This design was run with modified .lib files in place of the original ASAP7 PDK's. Gate delays, capacitances and power were changed (see the excerpt below), so these are not the results of the original ASAP7. The PDK's .lef, .gds and wire RC files are unchanged.

$ cat src/rtl/random_second_led.sv
// random_second_led
//   Push-button triggered LED timer. A raw button is synchronised and
//   debounced; each debounced press lights the external LED for a
//   pseudo-random whole number of seconds (1..MAX_SECONDS), with the
//   duration drawn from a free-running 16-bit LFSR.
//
// Ports
//   clk          system clock (CLK_HZ cycles per second)
//   rst_n        asynchronous active-low reset
//   btn_raw      raw, bouncy, asynchronous push-button, active-high
//   led_onboard  onboard LED, active-low, always ~led_ext
//   led_ext      external LED, active-high, 1 while a timed interval runs
//
// Build option
//   RANDOM_SECOND_RETRIGGER_EN  when defined, a press during an interval
//                               restarts it with a fresh random duration.
//                               When undefined, such presses are ignored.

module random_second_led #(
  parameter int unsigned CLK_HZ          = 25000000,
  parameter int unsigned DEBOUNCE_CYCLES = 1000,
  parameter int unsigned MAX_SECONDS     = 8
) (
  input  logic clk,
  input  logic rst_n,
  input  logic btn_raw,
  output logic led_onboard,
  output logic led_ext
);

  localparam int unsigned DB_W  = $clog2(DEBOUNCE_CYCLES + 1);
  localparam int unsigned SEC_W = (CLK_HZ > 1) ? $clog2(CLK_HZ) : 1;
  localparam int unsigned DUR_W = $clog2(MAX_SECONDS);
  localparam int unsigned REM_W = DUR_W + 1;

  localparam logic [15:0]      LFSR_SEED = 16'hACE1;
  localparam logic [DB_W-1:0]  DB_LAST   = DB_W'(DEBOUNCE_CYCLES - 1);
  localparam logic [SEC_W-1:0] SEC_LAST  = SEC_W'(CLK_HZ - 1);

  if (DEBOUNCE_CYCLES < 1) begin : g_bad_debounce
    $error("DEBOUNCE_CYCLES must be at least 1");
  end
  if (MAX_SECONDS < 2 || MAX_SECONDS > 256 ||
      (MAX_SECONDS & (MAX_SECONDS - 1)) != 0) begin : g_bad_max_seconds
    $error("MAX_SECONDS must be a power of two in 2..256");
  end

  typedef enum logic {
    S_IDLE = 1'b0,
    S_ON   = 1'b1
  } state_t;

  // ---------------------------------------------------------------------
  // Synchroniser
  // ---------------------------------------------------------------------
  logic sync1_q;
  logic sync2_q;

  always_ff @(posedge clk or negedge rst_n) begin
    if (!rst_n) begin
      sync1_q <= 1'b0;
      sync2_q <= 1'b0;
    end else begin
      sync1_q <= btn_raw;
      sync2_q <= sync1_q;
    end
  end

  // ---------------------------------------------------------------------
  // Debounce: the level flips only after DEBOUNCE_CYCLES consecutive
  // synchronised samples that disagree with it.
  // ---------------------------------------------------------------------
  logic [DB_W-1:0] db_cnt_q,  db_cnt_d;
  logic            db_lvl_q,  db_lvl_d;
  logic            db_prev_q;
  logic            press_q;

  always_comb begin
    db_cnt_d = '0;
    db_lvl_d = db_lvl_q;
    if (sync2_q != db_lvl_q) begin
      // The sample that would bring the count to DEBOUNCE_CYCLES commits
      // the new level instead of being counted.
      if (db_cnt_q == DB_LAST) begin
        db_lvl_d = sync2_q;
        db_cnt_d = '0;
      end else begin
        db_cnt_d = db_cnt_q + DB_W'(1);
      end
    end
  end

  always_ff @(posedge clk or negedge rst_n) begin
    if (!rst_n) begin
      db_cnt_q  <= '0;
      db_lvl_q  <= 1'b0;
      db_prev_q <= 1'b0;
      press_q   <= 1'b0;
    end else begin
      db_cnt_q  <= db_cnt_d;
      db_lvl_q  <= db_lvl_d;
      db_prev_q <= db_lvl_q;
      // One-cycle pulse on the debounced rising edge; releases ignored.
      press_q   <= db_lvl_q & ~db_prev_q;
    end
  end

  // ---------------------------------------------------------------------
  // LFSR: x^16+x^14+x^13+x^11+1, Fibonacci, shifting left, free running.
  // ---------------------------------------------------------------------
  logic [15:0] lfsr_q, lfsr_d;

  always_comb begin
    lfsr_d = {lfsr_q[14:0], lfsr_q[15] ^ lfsr_q[13] ^ lfsr_q[12] ^ lfsr_q[10]};
  end

  always_ff @(posedge clk or negedge rst_n) begin
    if (!rst_n) begin
      lfsr_q <= LFSR_SEED;
    end else begin
      lfsr_q <= lfsr_d;
    end
  end

  logic [REM_W-1:0] duration;

  always_comb begin
    duration = REM_W'(lfsr_q[DUR_W-1:0]) + REM_W'(1);
  end

  // ---------------------------------------------------------------------
  // Interval FSM
  // ---------------------------------------------------------------------
  state_t           state_q,   state_d;
  logic [SEC_W-1:0] sec_cnt_q, sec_cnt_d;
  logic [REM_W-1:0] secs_q,    secs_d;
  logic             led_ext_q;
  logic             led_onb_q;

  always_comb begin
    state_d   = state_q;
    sec_cnt_d = sec_cnt_q;
    secs_d    = secs_q;
    unique case (state_q)
      S_IDLE: begin
        if (press_q) begin
          secs_d    = duration;
          sec_cnt_d = '0;
          state_d   = S_ON;
        end
      end
      S_ON: begin
`ifdef RANDOM_SECOND_RETRIGGER_EN
        // A fresh press wins over a coincident end-of-second so the
        // interval is reloaded rather than terminated.
        if (press_q) begin
          secs_d    = duration;
          sec_cnt_d = '0;
        end else begin
`else
        begin
`endif
          if (sec_cnt_q == SEC_LAST) begin
            sec_cnt_d = '0;
            secs_d    = secs_q - REM_W'(1);
            if (secs_q == REM_W'(1)) begin
              state_d = S_IDLE;
            end
          end else begin
            sec_cnt_d = sec_cnt_q + SEC_W'(1);
          end
        end
      end
      default: state_d = S_IDLE;
    endcase
  end

  always_ff @(posedge clk or negedge rst_n) begin
    if (!rst_n) begin
      state_q   <= S_IDLE;
      sec_cnt_q <= '0;
      secs_q    <= '0;
      led_ext_q <= 1'b0;
      led_onb_q <= 1'b1;
    end else begin
      state_q   <= state_d;
      sec_cnt_q <= sec_cnt_d;
      secs_q    <= secs_d;
      // LEDs are loaded from the next state so they are true flop outputs
      // that track the state register without an extra cycle of delay.
      led_ext_q <= (state_d == S_ON);
      led_onb_q <= (state_d != S_ON);
    end
  end

  assign led_ext     = led_ext_q;
  assign led_onboard = led_onb_q;

endmodule

$ cat config.mk
export PLATFORM = asap7
export DESIGN_NAME = random_second_led
export DESIGN_NICKNAME = d
export VERILOG_FILES = /design/src/rtl/random_second_led.sv
export SDC_FILE = /design/constraint.sdc
export NUM_CORES = 1
export LEC_CHECK = 0
export ABC_AREA = 1
export BUFFER_PORTS_ARGS = -buffer_cell BUFx2_ASAP7_75t_R
export CAP_MARGIN = 20
export CORE_AREA = 1 1 12.8 13
export CORNER = TC
export CTS_BUF_LIST = BUFx4_ASAP7_75t_R
export CTS_CLUSTER_DIAMETER = 10
export CTS_CLUSTER_SIZE = 30
export DETAILED_ROUTE_END_ITERATION = 8
export DIE_AREA = 0 0 13.8 14
export PLACE_DENSITY = 0.65
export SLEW_MARGIN = 20
export SYNTH_ARGS = -nofsm -noshare
export SYNTH_HDL_FRONTEND = slang
export SYNTH_SLANG_ARGS = --single-unit
export TC_NLDM_LIB_FILES = /design/modified/asap7sc7p5t_AO_RVT_TT_nldm_211120.lib /design/modified/asap7sc7p5t_INVBUF_RVT_TT_nldm_220122.lib /design/modified/asap7sc7p5t_OA_RVT_TT_nldm_211120.lib /design/modified/asap7sc7p5t_SIMPLE_RVT_TT_nldm_211120.lib /design/modified/asap7sc7p5t_SEQ_RVT_TT_nldm_220123.lib
$ cat constraint.sdc
# times in ps, capacitances in fF
create_clock -name clk -period 390 [get_ports clk]
set_clock_uncertainty 5 [all_clocks]
set_input_delay 78 -clock clk [delete_from_list [all_inputs] [get_ports clk]]
set_output_delay 78 -clock clk [all_outputs]
set_load 1 [all_outputs]
$ cat asap7_excerpts/config.mk
# Some lines of asap7/config.mk
# A value set with ?= is a default, which the design's own settings replace.
export DONT_USE_CELLS          = *x1p*_ASAP7* *xp*_ASAP7*
export DONT_USE_CELLS          += SDF* ICG*
export IO_PLACER_H             ?= M4
export IO_PLACER_V             ?= M5
export PLACE_DENSITY ?= 0.60
export MIN_ROUTING_LAYER       ?= M2
export MIN_CLK_ROUTING_LAYER   ?= M4
export MAX_ROUTING_LAYER       ?= M7
$ cat asap7_excerpts/tech.lef
# Some lines of asap7/lef/asap7_tech_1x_201209.lef
LAYER M1
  TYPE ROUTING ;
  DIRECTION VERTICAL ;
  PITCH 0.036 ;
  WIDTH 0.018 ;
END M1
LAYER M2
  TYPE ROUTING ;
  DIRECTION HORIZONTAL ;
  WIDTH 0.018 ;
  PITCH 0.045 0.036 ;
END M2
LAYER M3
  TYPE ROUTING ;
  DIRECTION VERTICAL ;
  PITCH 0.036 ;
  WIDTH 0.018 ;
END M3
LAYER M4
  TYPE ROUTING ;
  DIRECTION HORIZONTAL ;
  PITCH 0.048 ;
  WIDTH 0.024 ;
END M4
LAYER M5
  TYPE ROUTING ;
  DIRECTION VERTICAL ;
  PITCH 0.048 ;
  WIDTH 0.024 ;
END M5
LAYER M6
  TYPE ROUTING ;
  DIRECTION HORIZONTAL ;
  PITCH 0.064 ;
  WIDTH 0.032 ;
END M6
LAYER M7
  TYPE ROUTING ;
  DIRECTION VERTICAL ;
  PITCH 0.064 ;
  WIDTH 0.032 ;
  TYPE ROUTING ;
  DIRECTION VERTICAL ;
END M7
# Some lines of asap7/lef/asap7sc7p5t_28_R_1x_220121a.lef
SITE asap7sc7p5t
  CLASS CORE ;
  SIZE 0.054 BY 0.270 ;
END asap7sc7p5t
$ cat asap7_excerpts/setRC.tcl
# Some lines of asap7/setRC.tcl
# kohm/um and fF/um, for estimates until the routed wires are extracted.
set_layer_rc -layer M2 -resistance 4.62311E-02 -capacitance 1.84542E-01
set_layer_rc -layer M3 -resistance 3.63251E-02 -capacitance 1.53955E-01
set_layer_rc -layer M4 -resistance 2.03083E-02 -capacitance 1.89434E-01
set_layer_rc -layer M5 -resistance 1.93005E-02 -capacitance 1.71593E-01
set_layer_rc -layer M6 -resistance 1.18619E-02 -capacitance 1.76146E-01
set_layer_rc -layer M7 -resistance 1.25311E-02 -capacitance 1.47030E-01
set_wire_rc -signal -resistance 3.23151E-02 -capacitance 1.73323E-01
set_wire_rc -clock -resistance 5.13971E-02 -capacitance 1.44549E-01
$ cat asap7_excerpts/modified/cells.lib
/* modified .lib (not the original values) */
/* Excerpt of the modified library that the flow read. Cells: for some kinds of gate, the type with
   the most instances after synthesis of the first run. It also covers part of the worst setup path
   after layout of the first run. Some of that path's arcs have their delay table, with only the
   index points near the path's slews and loads. Further tables are examples, with their first few
   index points only. Units and nominal conditions, the same in each file, are given once.
   Everything else is left out. */
/* /design/modified/asap7sc7p5t_AO_RVT_TT_nldm_211120.lib (modified) */
library (asap7sc7p5t_AO_RVT_TT_nldm_211120) {
  delay_model : table_lookup;
  capacitive_load_unit (1,ff);
  leakage_power_unit : "1pW";
  time_unit : "1ps";
  voltage_unit : "1V";
  nom_voltage : 0.7;
  lu_table_template (delay_template_7x7_x1) {
    variable_1 : input_net_transition;
    variable_2 : total_output_net_capacitance;
  }
  cell (AOI21x1_ASAP7_75t_R) {
    area : 0.11664;
    leakage_power () {
      value : 165.047;
    }
    pin (Y) {
      direction : output;
      function : "(!A1 * !B) + (!A2 * !B)";
      max_capacitance : 23.04;
      timing () {
        related_pin : "A1";
        timing_sense : negative_unate;
        timing_type : combinational;
        cell_rise (delay_template_7x7_x1) {
          index_1 ("5, 10, 20");
          index_2 ("0.36, 0.72, 1.44");
          values ( \
            "9.21087, 10.9334, 14.2433", \
            "10.6168, 12.323, 15.6527", \
            "12.7146, 14.7685, 18.4687" \
          );
        }
      }
    }
    pin (A1) {
      direction : input;
      capacitance : 0.967892;
    }
    pin (A2) {
      direction : input;
      capacitance : 0.838061;
    }
    pin (B) {
      direction : input;
      capacitance : 0.986902;
    }
  }
}
/* /design/modified/asap7sc7p5t_INVBUF_RVT_TT_nldm_220122.lib (modified) */
library (asap7sc7p5t_INVBUF_RVT_TT_nldm_211120) {
  lu_table_template (delay_template_7x7_x1) {
    variable_1 : input_net_transition;
    variable_2 : total_output_net_capacitance;
  }
  power_lut_template (power_template_7x7_x1) {
    variable_1 : input_transition_time;
    variable_2 : total_output_net_capacitance;
  }
  cell (BUFx2_ASAP7_75t_R) {
    area : 0.0729;
    leakage_power () {
      value : 304.23;
    }
    pin (Y) {
      direction : output;
      function : "A";
      max_capacitance : 92.16;
      timing () {
        related_pin : "A";
        timing_sense : positive_unate;
        timing_type : combinational;
        cell_rise (delay_template_7x7_x1) {
          index_1 ("20, 40, 80");
          index_2 ("1.44, 2.88");
          values ( \
            "26.6492, 30.618", \
            "33.1549, 37.248", \
            "41.9706, 46.1856" \
          );
        }
      }
    }
    pin (A) {
      direction : input;
      capacitance : 0.432766;
    }
  }
  cell (BUFx3_ASAP7_75t_R) {
    area : 0.08748;
    pin (Y) {
      direction : output;
      function : "A";
      max_capacitance : 92.16;
      timing () {
        related_pin : "A";
        timing_sense : positive_unate;
        timing_type : combinational;
        cell_rise (delay_template_7x7_x1) {
          index_1 ("10, 20, 40");
          index_2 ("2.88, 5.76, 11.52, 23.04");
          values ( \
            "23.4037, 28.4662, 37.9279, 56.3617", \
            "27.3247, 32.3532, 41.7134, 60.154", \
            "33.6828, 38.7954, 48.2736, 66.6944" \
          );
        }
      }
    }
    pin (A) {
      direction : input;
      capacitance : 0.509968;
    }
  }
  cell (INVx1_ASAP7_75t_R) {
    area : 0.04374;
    leakage_power () {
      value : 80.8309;
    }
    pin (Y) {
      direction : output;
      function : "!A";
      max_capacitance : 46.08;
      internal_power () {
        related_pin : "A";
        rise_power (power_template_7x7_x1) {
          index_1 ("5, 10, 20");
          index_2 ("0.72, 1.44");
          values ( \
            "0.100908, 0.103548", \
            "0.0964767, 0.0989675", \
            "0.0949229, 0.0964975" \
          );
        }
      }
    }
    pin (A) {
      direction : input;
      capacitance : 0.539337;
    }
  }
  cell (INVx4_ASAP7_75t_R) {
    area : 0.08748;
    pin (Y) {
      direction : output;
      function : "!A";
      max_capacitance : 184.32;
      timing () {
        related_pin : "A";
        timing_sense : negative_unate;
        timing_type : combinational;
        cell_rise (delay_template_7x7_x1) {
          index_1 ("20, 40, 80, 160");
          index_2 ("5.76, 11.52");
          values ( \
            "21.2284, 29.7667", \
            "28.6932, 39.8006", \
            "38.7913, 54.2946", \
            "52.8166, 74.3951" \
          );
        }
      }
    }
    pin (A) {
      direction : input;
      capacitance : 2.03271;
    }
  }
}
/* /design/modified/asap7sc7p5t_OA_RVT_TT_nldm_211120.lib (modified) */
library (asap7sc7p5t_OA_RVT_TT_nldm_211120) {
  lu_table_template (delay_template_7x7_x1) {
    variable_1 : input_net_transition;
    variable_2 : total_output_net_capacitance;
  }
  cell (OAI21x1_ASAP7_75t_R) {
    area : 0.11664;
    leakage_power () {
      value : 298.381;
    }
    pin (Y) {
      direction : output;
      function : "(!A1 * !A2) + (!B)";
      max_capacitance : 46.08;
      timing () {
        related_pin : "A1";
        timing_sense : negative_unate;
        timing_type : combinational;
        cell_rise (delay_template_7x7_x1) {
          index_1 ("5, 10");
          index_2 ("0.72, 1.44, 2.88");
          values ( \
            "14.6709, 18.7176, 26.7488", \
            "16.825, 20.9123, 28.9943" \
          );
        }
      }
    }
    pin (A1) {
      direction : input;
      capacitance : 1.10128;
    }
    pin (A2) {
      direction : input;
      capacitance : 0.942972;
    }
    pin (B) {
      direction : input;
      capacitance : 1.23818;
    }
  }
}
/* /design/modified/asap7sc7p5t_SIMPLE_RVT_TT_nldm_211120.lib (modified) */
library (asap7sc7p5t_SIMPLE_RVT_TT_nldm_211120) {
  lu_table_template (delay_template_7x7_x1) {
    variable_1 : input_net_transition;
    variable_2 : total_output_net_capacitance;
  }
  power_lut_template (power_template_7x7_x1) {
    variable_1 : input_transition_time;
    variable_2 : total_output_net_capacitance;
  }
  cell (AND3x1_ASAP7_75t_R) {
    area : 0.08748;
    leakage_power () {
      value : 169.277;
    }
    pin (Y) {
      direction : output;
      function : "(A * B * C)";
      max_capacitance : 46.08;
      timing () {
        related_pin : "A";
        timing_sense : positive_unate;
        timing_type : combinational;
        cell_rise (delay_template_7x7_x1) {
          index_1 ("5, 10");
          index_2 ("0.72, 1.44");
          values ( \
            "28.4742, 33.3913", \
            "30.1587, 35.1373" \
          );
        }
      }
    }
    pin (A) {
      direction : input;
      capacitance : 0.460009;
    }
    pin (B) {
      direction : input;
      capacitance : 0.431352;
    }
    pin (C) {
      direction : input;
      capacitance : 0.430786;
    }
  }
  cell (NAND2x1_ASAP7_75t_R) {
    area : 0.08748;
    leakage_power () {
      value : 142.327;
    }
    pin (Y) {
      direction : output;
      function : "(!A) + (!B)";
      max_capacitance : 46.08;
      timing () {
        related_pin : "A";
        timing_sense : negative_unate;
        timing_type : combinational;
        cell_rise (delay_template_7x7_x1) {
          index_1 ("5, 10, 20");
          index_2 ("0.72, 1.44");
          values ( \
            "17.5373, 22.5468", \
            "20.4363, 25.6103", \
            "26.6187, 31.6951" \
          );
        }
      }
    }
    pin (A) {
      direction : input;
      capacitance : 0.891165;
    }
    pin (B) {
      direction : input;
      capacitance : 0.891298;
    }
  }
  cell (NOR2x1_ASAP7_75t_R) {
    area : 0.08748;
    leakage_power () {
      value : 157.561;
    }
    pin (Y) {
      direction : output;
      function : "(!A * !B)";
      max_capacitance : 46.08;
      timing () {
        related_pin : "A";
        timing_sense : negative_unate;
        timing_type : combinational;
        cell_rise (delay_template_7x7_x1) {
          index_1 ("5, 10");
          index_2 ("0.72, 1.44, 2.88");
          values ( \
            "10.4457, 13.6034, 19.8241", \
            "12.138, 15.3206, 21.5736" \
          );
        }
      }
      internal_power () {
        related_pin : "B";
        rise_power (power_template_7x7_x1) {
          index_1 ("5, 10");
          index_2 ("0.72, 1.44");
          values ( \
            "0.187026, 0.190692", \
            "0.181097, 0.186737" \
          );
        }
      }
    }
    pin (A) {
      direction : input;
      capacitance : 0.921251;
    }
    pin (B) {
      direction : input;
      capacitance : 0.935806;
    }
  }
  cell (TIEHIx1_ASAP7_75t_R) {
    area : 0.04374;
    leakage_power () {
      value : 2.00795;
    }
    pin (H) {
      direction : output;
      function : "1";
    }
  }
  cell (XOR2x2_ASAP7_75t_R) {
    area : 0.16038;
    leakage_power () {
      value : 449.875;
    }
    pin (Y) {
      direction : output;
      function : "(A * !B) + (!A * B)";
      max_capacitance : 92.16;
      timing () {
        related_pin : "A";
        timing_sense : positive_unate;
        timing_type : combinational;
        when : "!B";
        cell_rise (delay_template_7x7_x1) {
          index_1 ("5, 10");
          index_2 ("1.44, 2.88");
          values ( \
            "37.4037, 43.7472", \
            "39.3624, 45.7016" \
          );
        }
      }
    }
    pin (A) {
      direction : input;
      capacitance : 0.884004;
    }
    pin (B) {
      direction : input;
      capacitance : 0.93315;
    }
  }
}
/* /design/modified/asap7sc7p5t_SEQ_RVT_TT_nldm_220123.lib (modified) */
library (asap7sc7p5t_SEQ_RVT_TT_nldm_220123) {
  lu_table_template (delay_template_7x7) {
    variable_1 : input_net_transition;
    variable_2 : total_output_net_capacitance;
  }
  power_lut_template (passive_power_template_7x1) {
    variable_1 : input_transition_time;
  }
  cell (DFFASRHQNx1_ASAP7_75t_R) {
    area : 0.37908;
    leakage_power () {
      value : 698.303;
    }
    pin (QN) {
      direction : output;
      function : "IQN";
      max_capacitance : 46.08;
      timing () {
        related_pin : "CLK";
        timing_sense : non_unate;
        timing_type : rising_edge;
        cell_fall (delay_template_7x7) {
          index_1 ("10, 20, 40");
          index_2 ("1.44, 2.88");
          values ( \
            "68.8366, 79.2872", \
            "72.6994, 83.1521", \
            "79.2142, 89.67" \
          );
        }
      }
    }
    pin (CLK) {
      direction : input;
      capacitance : 0.351803;
      internal_power () {
        when : "(!D * !RESETN * !SETN * !QN)";
        rise_power (passive_power_template_7x1) {
          index_1 ("5, 10, 20");
          values ( \
            "0.309736, 0.306365, 0.300704" \
          );
        }
      }
    }
    pin (D) {
      direction : input;
      capacitance : 0.426876;
    }
    pin (RESETN) {
      direction : input;
      capacitance : 0.56224;
    }
    pin (SETN) {
      direction : input;
      capacitance : 0.820382;
    }
    ff (IQN,IQNN) {
      clear : "!SETN";
      clocked_on : "CLK";
      next_state : "!D";
      preset : "!RESETN";
    }
  }
}
Results with the modified .lib:
---- After elaboration in Yosys (flattened, before gate mapping) ----
Index checks and enable logic that the tools add are counted.
word-level totals
  register bits after elaboration ......... 62
  output and inout bits ................... 2
operators by class
  add/sub/neg operators ................... 4
  equal/unequal tests ..................... 6
  multiplexer cells ....................... 12
  bitwise gates (word level) .............. 7
  reduce and logical (&&, ||, !) cells .... 2
operators by type and width
  operator                                             number
  two-way mux 25 bit                                   2
  one-hot mux 25 bit (2 select lines)                  1
  adder 25 x 1 -> 25 bit, second input constant        1
  equality test 25 bit, second input constant          1
  two-way mux 10 bit                                   2
  adder 10 x 1 -> 10 bit, second input constant        1
  equality test 10 bit, second input constant          1
  two-way mux 4 bit                                    2
  one-hot mux 4 bit (2 select lines)                   1
  adder 3 x 1 -> 4 bit, second input constant          1
  equality test 4 x 1 -> 1 bit, second input constant  1
  AND reduction 2 bit                                  2
  subtractor 4 x 1 -> 4 bit, second input constant     1
  two-way mux 1 bit                                    3
  inverter 1 bit                                       3
  bitwise XOR 1 bit                                    3
  != test 2 x 1 -> 1 bit, second input constant        1
  != test 2 bit, second input constant                 1
  one-hot mux 1 bit (2 select lines)                   1
  bitwise AND 1 bit                                    1
  != test 1 bit                                        1

---- Logic depth before layout (Yosys ltp) ----
Gate-level depths: netlist of the first run.
  word-level depth ........................ 5
  gate-level depth with buffers ........... 9
  depth with buffers taken out ............ 9

---- Least setup slack after synthesis of the first run ----
Ideal clock, no wire load.
  path type ............................... register to register
  from .................................... register sec_cnt_q[15]
  to ...................................... register secs_q[0]
  data arrival time ....................... 316.3 ps
  data required time ...................... 359.2 ps
  setup slack ............................. 43.0 ps
  stages on the path, launching flop included .. 10
  path buffers ............................ 1
  path through ............................ DFFASRHQNx1 INVx2 NOR2x1 AND2x2 NAND2x1 NOR2x1 AOI21x1 BUFx12f NOR3x1 NOR2x2
on the way
  longest elaborated chain between the ends .. 3
RTL lines
  what                              line  source
  from (decl)                       135   logic [SEC_W-1:0] sec_cnt_q, sec_cnt_d;
  from (signal assigned)            187   sec_cnt_q <= sec_cnt_d;
  equality test 25 bit              163   if (sec_cnt_q == SEC_LAST) begin
  != test 2 x 1 -> 1 bit (no line)  n/a
  AND reduction 2 bit (no line)     n/a
  to (signal assigned)              188   secs_q <= secs_d;
  to (decl)                         136   logic [REM_W-1:0] secs_q, secs_d;
Every way passes these cells.
A chain may end at the register's enable or synchronous reset.

---- Final worst setup path of the first run ----
  from .................................... register led_ext_q (netlist: led_ext)
  to ...................................... output port led_ext
RTL lines
  what                    line  source
  from (decl)             137   logic led_ext_q;
  from (signal assigned)  191   led_ext_q <= (state_d == S_ON);
  to (decl)               28    output logic led_ext
No word-level cell between the ends.

---- The excerpt's cells in the synthesized netlist of the first run ----
cells by type
  cell                           number  total area (µm²)
  INVx1                          68      2.974
  DFFASRHQNx1                    62      23.503
  NOR2x1                         54      4.724
  AND3x1                         27      2.362
  AOI21x1                        25      2.916
  NAND2x1                        17      1.487
  XOR2x2                         8       1.283
  OAI21x1                        7       0.816
  BUFx2                          4       0.292
  BUFx3                          2       0.175
  INVx4                          2       0.175
  TIEHIx1                        1       0.044
  types not in the excerpt (18)  104     13.341
  all cells                      381     54.092

---- Slew, load and delay along the final worst setup path of the first run ----
Extracted parasitics: loads include the wires, and delays are computed at the effective capacitance, not at the whole load.
launch
  path type ............................... register to output
  clock arrival at the launching flip-flop .. 72.9 ps
arcs
  cell         pins       transitions   wire delay to the input (ps)  input slew (ps)  load (fF)  cell delay (ps)  arrival at the output (ps)
  DFFASRHQNx1  CLK -> QN  rise -> fall  0.0                           23.5             2.61       82.2             155.1
  INVx4        A -> Y     fall -> rise  0.2                           42.1             7.52       32.3             187.7
  BUFx3        A -> Y     rise -> rise  0.9                           39.7             11.10      46.6             235.1
  BUFx2        A -> Y     rise -> rise  1.8                           46.8             1.18       33.9             270.8
end of the path
  data arrival time ....................... 271.0 ps
  data required time ...................... 307.0 ps
  setup slack ............................. 36.0 ps

Results with the modified .lib:
==> impl_summary.md, run 1 <==
Logic synthesis
After synthesis, the largest area contributor takes up a little over two fifths of total cell area. By area the synthesized netlist is led by DFFASRHQNx1 43%, NOR2x1 8.7%, INVx1 5.5%, AOI21x1 5.4%, NOR3x1 4.7%. In this run the mean area of a mapped cell was 0.142 um2. The share of synthesized area occupied by flip-flops and latches is 43.5%. The share of synthesized registers carrying an async set or reset is 100%.

The area of the mapped netlist is 54.1 um2. For this run, the number of Yosys warnings is 1. After synthesis, the netlist uses 30 different library cells.

The number of standard cells after synthesis is between 300 and 400. The synthesized design spends more area on one cell type than any other, namely DFFASRHQNx1. The synthesized design contains slightly above 60 register bits. Among all cell types in the netlist, the one instantiated most often is INVx1. Sorting the synthesized cells by how often they occur yields 68 x INVx1, 62 x DFFASRHQNx1, 54 x NOR2x1, 27 x AND3x1, 25 x AOI21x1. The predominant post-synthesis flop cell is DFFASRHQNx1.

Job
Max-cap violations in this run came to 0.

CTS
The clock latency reported for the late side of the worst-skew pair is around 73 ps. The clock edge transition at the registers on the reported setup and hold paths is between 20 and 25 ps. The number of gates resized after CTS is 0. CTS placed an instance of BUFx4 at the clock tree root. TritonCTS built the clock tree. The number of buffers added to fix hold violations after cts is 1. The number of sinks driven by the clock tree is 62. The deepest clock path buffer count is 2.

The level count of the clock H-tree is 3. In this run, CTS created clock tree buffers numbering 9. After clock tree synthesis, the setup repair step added 0 buffers.

Placement
During placement, the flow inserted port buffers numbering 4. At the end of routability-driven placement, the weighted congestion stood at between 0.5 and 0.6. The pre-CTS setup slack is between 40 and 50 ps.

The cell area after placement is roughly 59 um2. The post-detailed-placement half-perimeter wirelength is 651 um.

Worst setup path
The cell family contributing the most delay on the critical path is buffers and inverters. The largest single stage delay on the critical path is between 80 and 90 ps. In this run the worst path has a maximum fanout of 11.

The beginning of the critical path is led_ext. The flop-to-flop setup slack is between 40 and 50 ps. The count of buffering cells on the critical path with inverters included is 3.

The critical path goes through INVx4, BUFx3, BUFx2. The slowest stage of the critical path is the DFFASRHQNx1 cell. STA puts the critical path data required time at slightly above 300 ps.

The critical path is of the flip-flop to output port type. The worst reg2reg path depth is 9. The worst setup path is launched from a flip-flop.

In this run the critical register-to-register path is captured at secs_q[1]. In this run the critical register-to-register path is launched from sec_cnt_q[6]. The type of destination of the critical path is an output port. The signal arrival time at the worst endpoint is between 200 and 300 ps.

Finish
The final layout net count is 462. From synthesis to final layout, the design area changed by 12.7%. The finished cells cover between 60 and 70 um2. The count of inserted antenna diode cells is 0.

Summing all multi-input logic gate instances after layout gives 25.6 um2. The fraction of layout instances using a drive strength above 1 is 22.2%. Fill cells in the final layout number 712. The area occupied by registers is 23.5 um2.

STA
The slew at the pin closest to its max-slew limit is approximately 170 ps. In the final timing run, aggregate negative setup slack is 0 ps. The final critical-path setup slack is 36.0 ps. Derived from the worst setup path, the maximum achievable clock frequency is 2.83 GHz.

The worst path uses 90.8% of the clock period. The hold violation total from the final report is 0. The total count of max-transition violations in the final report was 0. The number of setup violations in the final report is 0. Setup repair after global routing left no endpoint under its margin. The post-layout minimum cycle time is between 300 and 400 ps. The worst slew margin relative to its limit is between 40% and 50%.

Route
Once detail routing completed, the nets flagged for antenna violations numbered 0. After the first detailed-routing iteration, the DRC count stood at 35. The wire length on M4 is ~38 um.

The detailed-route wire length is around 870 um. The first TritonRoute pass finished after 2 iterations. The final routed DRC violation total is 0. The routed layout has 3251 vias.

The wire length on M3 is 465 um. The via count normalized by instance count is 5.89. The detailed router put a total of around 350 um of wire on M2. Dividing the detail-routed wire length by the instance count gives between 1.5 and 2 um.

Floorplan
The chip height is 14 um. The area enclosed by the die boundary is 193 um2. The boundary pin count is 5. The floorplan has 44 rows.

The die is about 14 um wide. Once the floorplan was initialized, standard cells occupied around two fifths of the core. The core region is ~140 um2.

Worst hold path
The path with the worst hold slack has its endpoint at sync1_q. The worst hold path passes through 2 cells. In this run the most critical hold path is launched from btn_raw. The worst hold path belongs to the class input pin to flip-flop.

Global routing
Entering global routing, the biggest net connects 35 pins. The first global-routing pass estimated between 1000 and 1500 um of wire. The global router's overall resource usage is under 10%. The number of global-route vias before repair was around 3100.

The total overflow reported by the global router is 0.

Power and ir drop
The total power per unit cell area is 4130 nW/um2. Power comes to about 0.25 mW. The leakage power of the design is 80.1 nW. The largest vdd supply drop is around 1.3 mV.

Status
The run finished with clean final reports.
## flip-flops by register name (all words and copies together), names as in the netlist
name         flops
sync1_q          1
lfsr_q          16
db_lvl_q         1
press_q          1
db_cnt_q        10
sec_cnt_q       25
led_ext          1
sync2_q          1
led_onboard      1
db_prev_q        1
secs_q           4
## layer usage
metal | global-route usage, % | share of wire (%) | vias to the layer above
M3 | 12.4 | 54 | 65
M5 | 1.72 | 1.6 | 0
M1 | - | - | 1279
M6 | 0 | 0 | 0
M4 | 2.09 | 4.4 | 12
M7 | 0 | 0 | -
M2 | 12.7 | 40 | 1895
## metrics by stage
step	utilization [%]	std cells	hold slack (ps)
floorplan	-	442	42.3
global placement	42.5	535	51.3
detailed placement	42.5	535	51.3
CTS	43.6	552	17.6
global route	43.6	552	14.7
finish	43.6	552	21.3
## placed cells by master, fill, tap and decap left out, drive strengths merged
master	instances
AOI21	25
DFFASRHQN	62
BUF	30
NOR2	64
OAI21	7
OAI22	2
AO31	6
AND3	27
NOR3	16
TIEHI	62
NAND2	23
AO21	8
OA21	6
NAND3	3
AND4	3
XOR2	8
AND2	24
AOI22	6
AOI211	1
XNOR2	1
INV	80
## where the power goes
part	internal (mW)	switching [mW]
Combinational	0.00188	0.00766
Sequential	0.122	0.000753
Clock	0.0637	0.0558
## final cells by class
class                   count  share of cell area (%)
flip-flops and latches     62                    38.5
clock buffers              12                    2.01
inverters                  76                    5.74
well taps                  88                    4.21
tie cells                  62                    4.45
repair buffers             18                    2.56
multi-input cells         230                    42.1
clock inverters             4                   0.430
## cells by family after synthesis
family | count (synthesis) | synth area share (%)
compound gates | 61 | 14.4
xor+xnor | 9 | 2.67
buf+inv | 88 | 9.06
flops | 62 | 43.5
other cells | 1 | 0.0809
simple gates | 160 | 30.4
## worst max path at each step
stage / cells past startpoint / endpoint / slack [ps]
after floorplan: 9 / secs_q[0] / 43
after global placement: 6 / sec_cnt_q[11] / 44
after detailed placement: 6 / sec_cnt_q[11] / 42
after CTS: 3 / led_ext / 34
after global routing: 3 / led_ext / 25
final: 3 / led_ext / 36
## worst register-to-register path: cells and delay by family (launching register included)
kind	cells	stage delay [ps]
simple gates	7	178
flops	1	99
buf+inv	1	38
compound gates	1	18
(Power assumes the default switching activity.)
==> inputs of run 2 (changes only) <==
CORE_AREA = 1 1 11.6 14.4   (was 1 1 12.8 13)
DIE_AREA = 0 0 12.6 15.4   (was 0 0 13.8 14)
REMOVE_ABC_BUFFERS = 1   (was default)
Results with the modified .lib:
==> impl_summary.md, run 2 (synthesis results as in run 1) <==
Status
Status: completed (unchanged).

CTS
The CTS tree is built (unchanged). The number of buffers added to fix hold violations after cts is 1 (unchanged). The clock root buffer master is BUFx4 (unchanged). The clock latency reported for the late side of the worst-skew pair came to 72 ps (was 73 ps).

The number of sinks driven by the clock tree is 62 (unchanged). The deepest clock path buffer count is 2 (unchanged). The number of gates resized after CTS is 0 (unchanged). The level count of the clock H-tree came to 3 (unchanged). The clock edge transition at the registers on the reported setup and hold paths is 24 ps (about the same). The number of clock buffers inserted by TritonCTS came to 9 (unchanged). The setup fix buffers added after clock tree synthesis is 0 (unchanged).

STA
The worst slew margin relative to its limit is 60.4% (was 47.8%). The slew at the pin closest to its max-slew limit is 127 ps (was 167 ps). The post-layout minimum cycle time is 353 ps (was 354 ps). The ratio of final minimum period to clock period is 90.5% (was 90.8%). The number of setup violations in the final report is 0 (unchanged). The highest attainable clock frequency is 2.83 GHz (about the same). The total count of max-transition violations in the final report is 0 (unchanged). Setup repair after global routing missed its margin: false (unchanged). The hold violation total from the final report was 0 (unchanged). The total negative setup slack is 0 ps (unchanged).

Route
The detailed-router iteration count before antenna repair is 3 (was 2). The via count normalized by instance count is 5.85 (was 5.89). The detailed-route wire length is 910 um (was 867 um). The count of vias placed by the detailed router was 3280 (was 3251). The post-detailed-route wirelength per cell is 1.62 um (was 1.57 um).

The final routed DRC violation total came to 0 (unchanged). The initial DRC count came to 67 (was 35). The final antenna-violating net count is 0 (unchanged).

Finish
The growth of design area from synthesis to finish is 12.9% (was 12.7%). The non-filler instance count after layout is 561 (was 552). The fraction of layout instances using a drive strength above 1 is 21.8% (was 22.2%).

Most frequent cells in the layout: 69 x INVx1, 62 x DFFASRHQNx1, 62 x TIEHIx1 (was 68 x INVx1, 62 x DFFASRHQNx1, 62 x TIEHIx1). The flip-flop count of the largest register, all copies and words added is 25 (unchanged). The count of inserted antenna diode cells came to 0 (unchanged).

The register with the most flip-flops is sec_cnt_q (unchanged). The filler cell count was 712 (unchanged). The most common cell after layout, fill and taps aside is INVx1 (unchanged). The final layout net count is 461 (was 462).

Largest registers: sec_cnt_q x25, lfsr_q x16, db_cnt_q x10 (unchanged).

Worst setup path
The slowest library cell on the worst path is DFFASRHQNx1 (unchanged). The signal arrival time at the worst endpoint is 270 ps (was 271 ps). The startpoint type of the worst setup path is a flip-flop (unchanged). The stage delay of the slowest cell on the critical path came to 83 ps (was 82 ps).

CP cell instances: INVx4, BUFx3, BUFx2 (unchanged). The critical path class is flip-flop to output port (unchanged). The end of the worst register-to-register path is sec_cnt_q[13] (was secs_q[1]). The source of the worst register-to-register timing path is sec_cnt_q[11] (was sec_cnt_q[6]).

The flop-to-flop setup slack was 41 ps (was 44 ps). The required time of the critical path was 307 ps (about the same). The largest driver fanout on the critical path is 10 (was 11). The type of destination of the critical path is an output port (unchanged).

The worst reg2reg path depth was 9 (unchanged).

Floorplan
The row count is 49 (was 44). The width of the chip is 12.6 um (was 13.8 um). The placeable core area is 139 um2 (was 140 um2). The chip height is 15.4 um (was 14 um). The initial standard-cell utilization of the core came to 38.8% (was 38.7%).

The boundary pin count is 5 (unchanged). The area enclosed by the die boundary is 194 um2 (was 193 um2).

Power and ir drop
The total power came to 0.247 mW (was 0.252 mW). The design internal power was 0.179 mW (was 0.187 mW). The largest vdd supply drop is 1.25 mV (was 1.33 mV). The proportion of power drawn by flip-flops and latches is 49.6% (was 48.7%). The clock network power share was 46.5% (was 47.5%). The leakage power of the design is 78.9 nW (was 80.1 nW).

The power dissipated by switching net loads came to 0.0677 mW (was 0.0642 mW). The total power per unit cell area is 4050 nW/um2 (was 4130 nW/um2). The switching share of power was 27.4% (was 25.5%).

The part of the power in combinational logic is 3.9% (was 3.8%).

Placement
The placed cell count was 544 (was 535). The weighted congestion at the end of routability-driven global placement is 0.555 (was 0.536). The post-detailed-placement half-perimeter wirelength came to 698 um (was 651 um). The count of buffers inserted at the top-level ports was 4 (unchanged).

Worst hold path
The classification of the worst-slack hold path is input pin to asynchronous set/reset pin (was input pin to flip-flop).

Global routing
The pin count of the biggest net entering global routing was 28 (was 35). The global-route wire length before repair is 1500 um (was 1450 um). The number of global-route vias before repair is 3167 (was 3094).

The global router's overall resource usage came to 5.94% (was 5.95%). The total overflow reported by the global router was 0 (unchanged).

Job
The count of max-cap constraint violations was 0 (unchanged).
run 2: power groups by stage:
stage	Clock (mW)	Combinational, mW	Sequential (mW)
6_report	0.115	0.00966	0.123
5_1_grt	0.124	0.0108	0.123
4_1_cts	0.118	0.00963	0.122
3_5_place_dp	0	0.00944	0.127
3_3_place_gp	0	0.00933	0.127
2_1_floorplan	0	0.00513	0.126
run 2: worst max path at each step:
| stage | start | to | slack, ps |
|---|---|---|---|
| floorplan | led_ext | sec_cnt_q[24] | -54 |
| global placement | sec_cnt_q[0] | sec_cnt_q[11] | 44 |
| detailed placement | sec_cnt_q[11] | sec_cnt_q[6] | 43 |
| CTS | led_ext | led_ext | 34 |
| global route | led_ext | led_ext | 23 |
| finish | led_ext | led_ext | 37 |
run 2: final cells by class:
class                      instances  area (um2)  area share, %
sequential                        62        23.5           38.5
inverter                          76        3.50           5.73
timing repair buffer              17        1.41           2.32
tap                               98        2.86           4.68
tie                               62        2.71           4.44
multi-input combinational        230        25.6           42.0
clock inverter                     6       0.423          0.692
clock buffer                      10        1.02           1.67
run 2: per-stage QoR:
stage | hold slack [ps] | cell area (um2) | setup slack (ps) | utilization [%]
final | 14.5 | 61.1 | 37.2 | 43.8
after global routing | 12.1 | 61.1 | 22.5 | 43.8
after CTS | 14.4 | 61.1 | 33.9 | 43.8
after detailed placement | 52.2 | 59.6 | 42.8 | 42.8
after global placement | 51.2 | 59.6 | 44.0 | 42.8
after floorplan | 42.3 | 55.4 | -54.0 | -
run 2: critical path: cells and delay by family (launching register included):
kind | cells | cell delay, ps
buffers and inverters | 3 | 112
DFF | 1 | 83
run 2: routing by layer:
layer  GRT usage, %  share of wire (%)  wire [um]  vias up
M3             13.2                 56        507      105
M2             12.3                 38        345     1883
M7                0                  0          0        -
M5             1.46                1.6         15        0
M6                0                  0          0        0
M4             1.71                4.6         42       15
M1                -                  -          -     1277
==> inputs of run 3 (changes only) <==
CTS_BUF_LIST = BUFx2_ASAP7_75t_R BUFx4_ASAP7_75t_R BUFx8_ASAP7_75t_R   (was BUFx4_ASAP7_75t_R)
Results with the modified .lib:
==> impl_summary.md, run 3 (synthesis results as in run 1) <==
Status
Status: completed (unchanged).

Global routing
The pin count of the biggest net entering global routing is 28 (unchanged). The total overflow reported by the global router was 0 (unchanged). The number of global-route vias before repair is 3163 (was 3167). The global router's overall resource usage is 5.95% (was 5.94%). The global-route wire length before repair was 1500 um (unchanged).

Worst setup path
The end of the critical path was led_ext (unchanged). The critical path class is flip-flop to output port (unchanged). The beginning of the critical path is led_ext (unchanged). The flop-to-flop setup slack is 41 ps (about the same). The source of the worst register-to-register timing path is sec_cnt_q[11] (unchanged). The slowest library cell on the worst path is DFFASRHQNx1 (unchanged). The stage delay of the slowest cell on the critical path came to 83 ps (about the same). The required time of the critical path is 307 ps (about the same).

The signal arrival time at the worst endpoint is 269 ps (was 270 ps). CP cell instances: INVx4, BUFx3, BUFx2 (unchanged). The type of destination of the critical path is an output port (unchanged). The startpoint type of the worst setup path is a flip-flop (unchanged). The end of the worst register-to-register path was sec_cnt_q[13] (unchanged).

The largest driver fanout on the critical path came to 10 (unchanged). The worst reg2reg path depth came to 9 (unchanged).

STA
Setup repair after global routing missed its margin: false (unchanged). The number of setup violations in the final report is 0 (unchanged). The slew at the pin closest to its max-slew limit came to 126 ps (was 127 ps).

The ratio of final minimum period to clock period is 90.4% (was 90.5%). The post-layout minimum cycle time is 352 ps (was 353 ps). The total count of max-transition violations in the final report is 0 (unchanged). The hold violation total from the final report is 0 (unchanged). The worst slew margin relative to its limit is 60.6% (was 60.4%). The highest attainable clock frequency is 2.84 GHz (was 2.83 GHz).

Route
The detailed-router iteration count before antenna repair is 3 (unchanged). The detailed-route wire length is 907 um (was 910 um). The count of vias placed by the detailed router is 3273 (was 3280). The post-detailed-route wirelength per cell is 1.62 um (about the same). The initial DRC count was 72 (was 67). The final antenna-violating net count was 0 (unchanged). The via count normalized by instance count came to 5.83 (was 5.85). The final routed DRC violation total came to 0 (unchanged).

Job
The count of max-cap constraint violations came to 0 (unchanged).

CTS
The deepest clock path buffer count is 2 (unchanged). The level count of the clock H-tree is 3 (unchanged). The number of sinks driven by the clock tree is 62 (unchanged).

The clock edge transition at the registers on the reported setup and hold paths is 24 ps (about the same). The clock latency reported for the late side of the worst-skew pair is 72 ps (about the same). The CTS tree is built (unchanged). The clock root buffer master is BUFx4 (unchanged). The number of buffers added to fix hold violations after cts is 1 (unchanged).

The number of clock buffers inserted by TritonCTS came to 9 (unchanged). The setup fix buffers added after clock tree synthesis was 0 (unchanged). The number of gates resized after CTS is 0 (unchanged).

Finish
The growth of design area from synthesis to finish is 13.1% (was 12.9%). The final layout net count is 461 (unchanged). The fraction of layout instances using a drive strength above 1 was 22.0% (was 21.8%).

The register with the most flip-flops was sec_cnt_q (unchanged). The final instance area is 61.2 um2 (was 61.1 um2). The filler cell count is 707 (was 712).

Most frequent cells in the layout: 68 x INVx1, 62 x DFFASRHQNx1, 62 x TIEHIx1 (was 69 x INVx1, 62 x DFFASRHQNx1, 62 x TIEHIx1). The most common cell after layout, fill and taps aside was INVx1 (unchanged). The count of inserted antenna diode cells is 0 (unchanged).

The non-filler instance count after layout is 561 (unchanged). The final cell utilization of the core came to 43.9% (was 43.8%). Largest registers: sec_cnt_q x25, lfsr_q x16, db_cnt_q x10 (unchanged). The flip-flop count of the largest register, all copies and words added is 25 (unchanged).

Floorplan
The initial standard-cell utilization of the core is 38.8% (unchanged). The placeable core area is 139 um2 (unchanged). The area enclosed by the die boundary was 194 um2 (unchanged). The boundary pin count is 5 (unchanged). The chip height came to 15.4 um (unchanged). The width of the chip was 12.6 um (unchanged).

The row count came to 49 (unchanged).

Worst hold path
The classification of the worst-slack hold path is input pin to asynchronous set/reset pin (unchanged).

Power and ir drop
The leakage power of the design came to 79.3 nW (was 78.9 nW). The total power per unit cell area is 4150 nW/um2 (was 4050 nW/um2). The total power is 0.254 mW (was 0.247 mW). The largest vdd supply drop was 1.43 mV (was 1.25 mV).

Placement
The count of buffers inserted at the top-level ports is 4 (unchanged). The cell area after placement is 59.6 um2 (unchanged). The post-detailed-placement half-perimeter wirelength came to 698 um (unchanged).

The placed cell count came to 544 (unchanged). The weighted congestion at the end of routability-driven global placement is 0.555 (unchanged).
## run 3: changes by cell type in the layout (fill, tap and decap cells not counted), sizes merged
cell	delta
BUF	+1
INV	-1
## run 3: metal layers
metal | share of wire [%] | vias up | GRT usage (%) | wire length (um)
M7 | 0 | - | 0 | 0
M6 | 0 | 0 | 0 | 0
M5 | 1.5 | 0 | 1.28 | 14
M4 | 4.6 | 15 | 1.89 | 42
M3 | 56 | 100 | 13.2 | 506
M2 | 38 | 1881 | 12.3 | 343
M1 | - | 1277 | - | -
## run 3: per-stage QoR
step	hold slack, ps	TNS, ps	setup WS [ps]
after floorplan	42.3	-163	-54.0
after global placement	51.2	0	44.0
after detailed placement	52.2	0	42.8
after CTS	13.9	0	33.8
after global routing	11.2	0	22.5
final	14.3	0	37.5
## run 3: worst min path at each step
stage,endpoint,cells past startpoint,slack [ps],start
after floorplan,led_onboard,0,42,rst_n
after global placement,lfsr_q[10],1,51,lfsr_q[9]
after detailed placement,lfsr_q[4],1,52,lfsr_q[3]
after CTS,lfsr_q[14],1,14,rst_n
after global routing,lfsr_q[14],1,11,rst_n
final,secs_q[0],1,14,rst_n
## run 3: final cells by class
class                   count  area, um2  area share (%)
repair buffers             17       1.41            2.31
tie cells                  62       2.71            4.43
inverters                  76       3.50            5.72
flip-flops and latches     62       23.5            38.4
clock inverters             5      0.379           0.620
multi-input cells         230       25.6            41.9
well taps                  98       2.86            4.67
clock buffers              11       1.17            1.91
## run 3: worst max-delay path, delay by kind of cell, from the launching register on
| kind | cells | cell delay, ps |
|---|---|---|
| buffers and inverters | 3 | 112 |
| flip-flops | 1 | 83 |
## run 3: power breakdown
part	leakage (nW)	internal, mW	total (mW)	switching (mW)
sequential	21.5	0.122	0.123	0.000740
clock	3.73	0.0626	0.122	0.0593
combinational	54.1	0.00190	0.00965	0.00770
total	79.3	0.186	0.254	0.0677
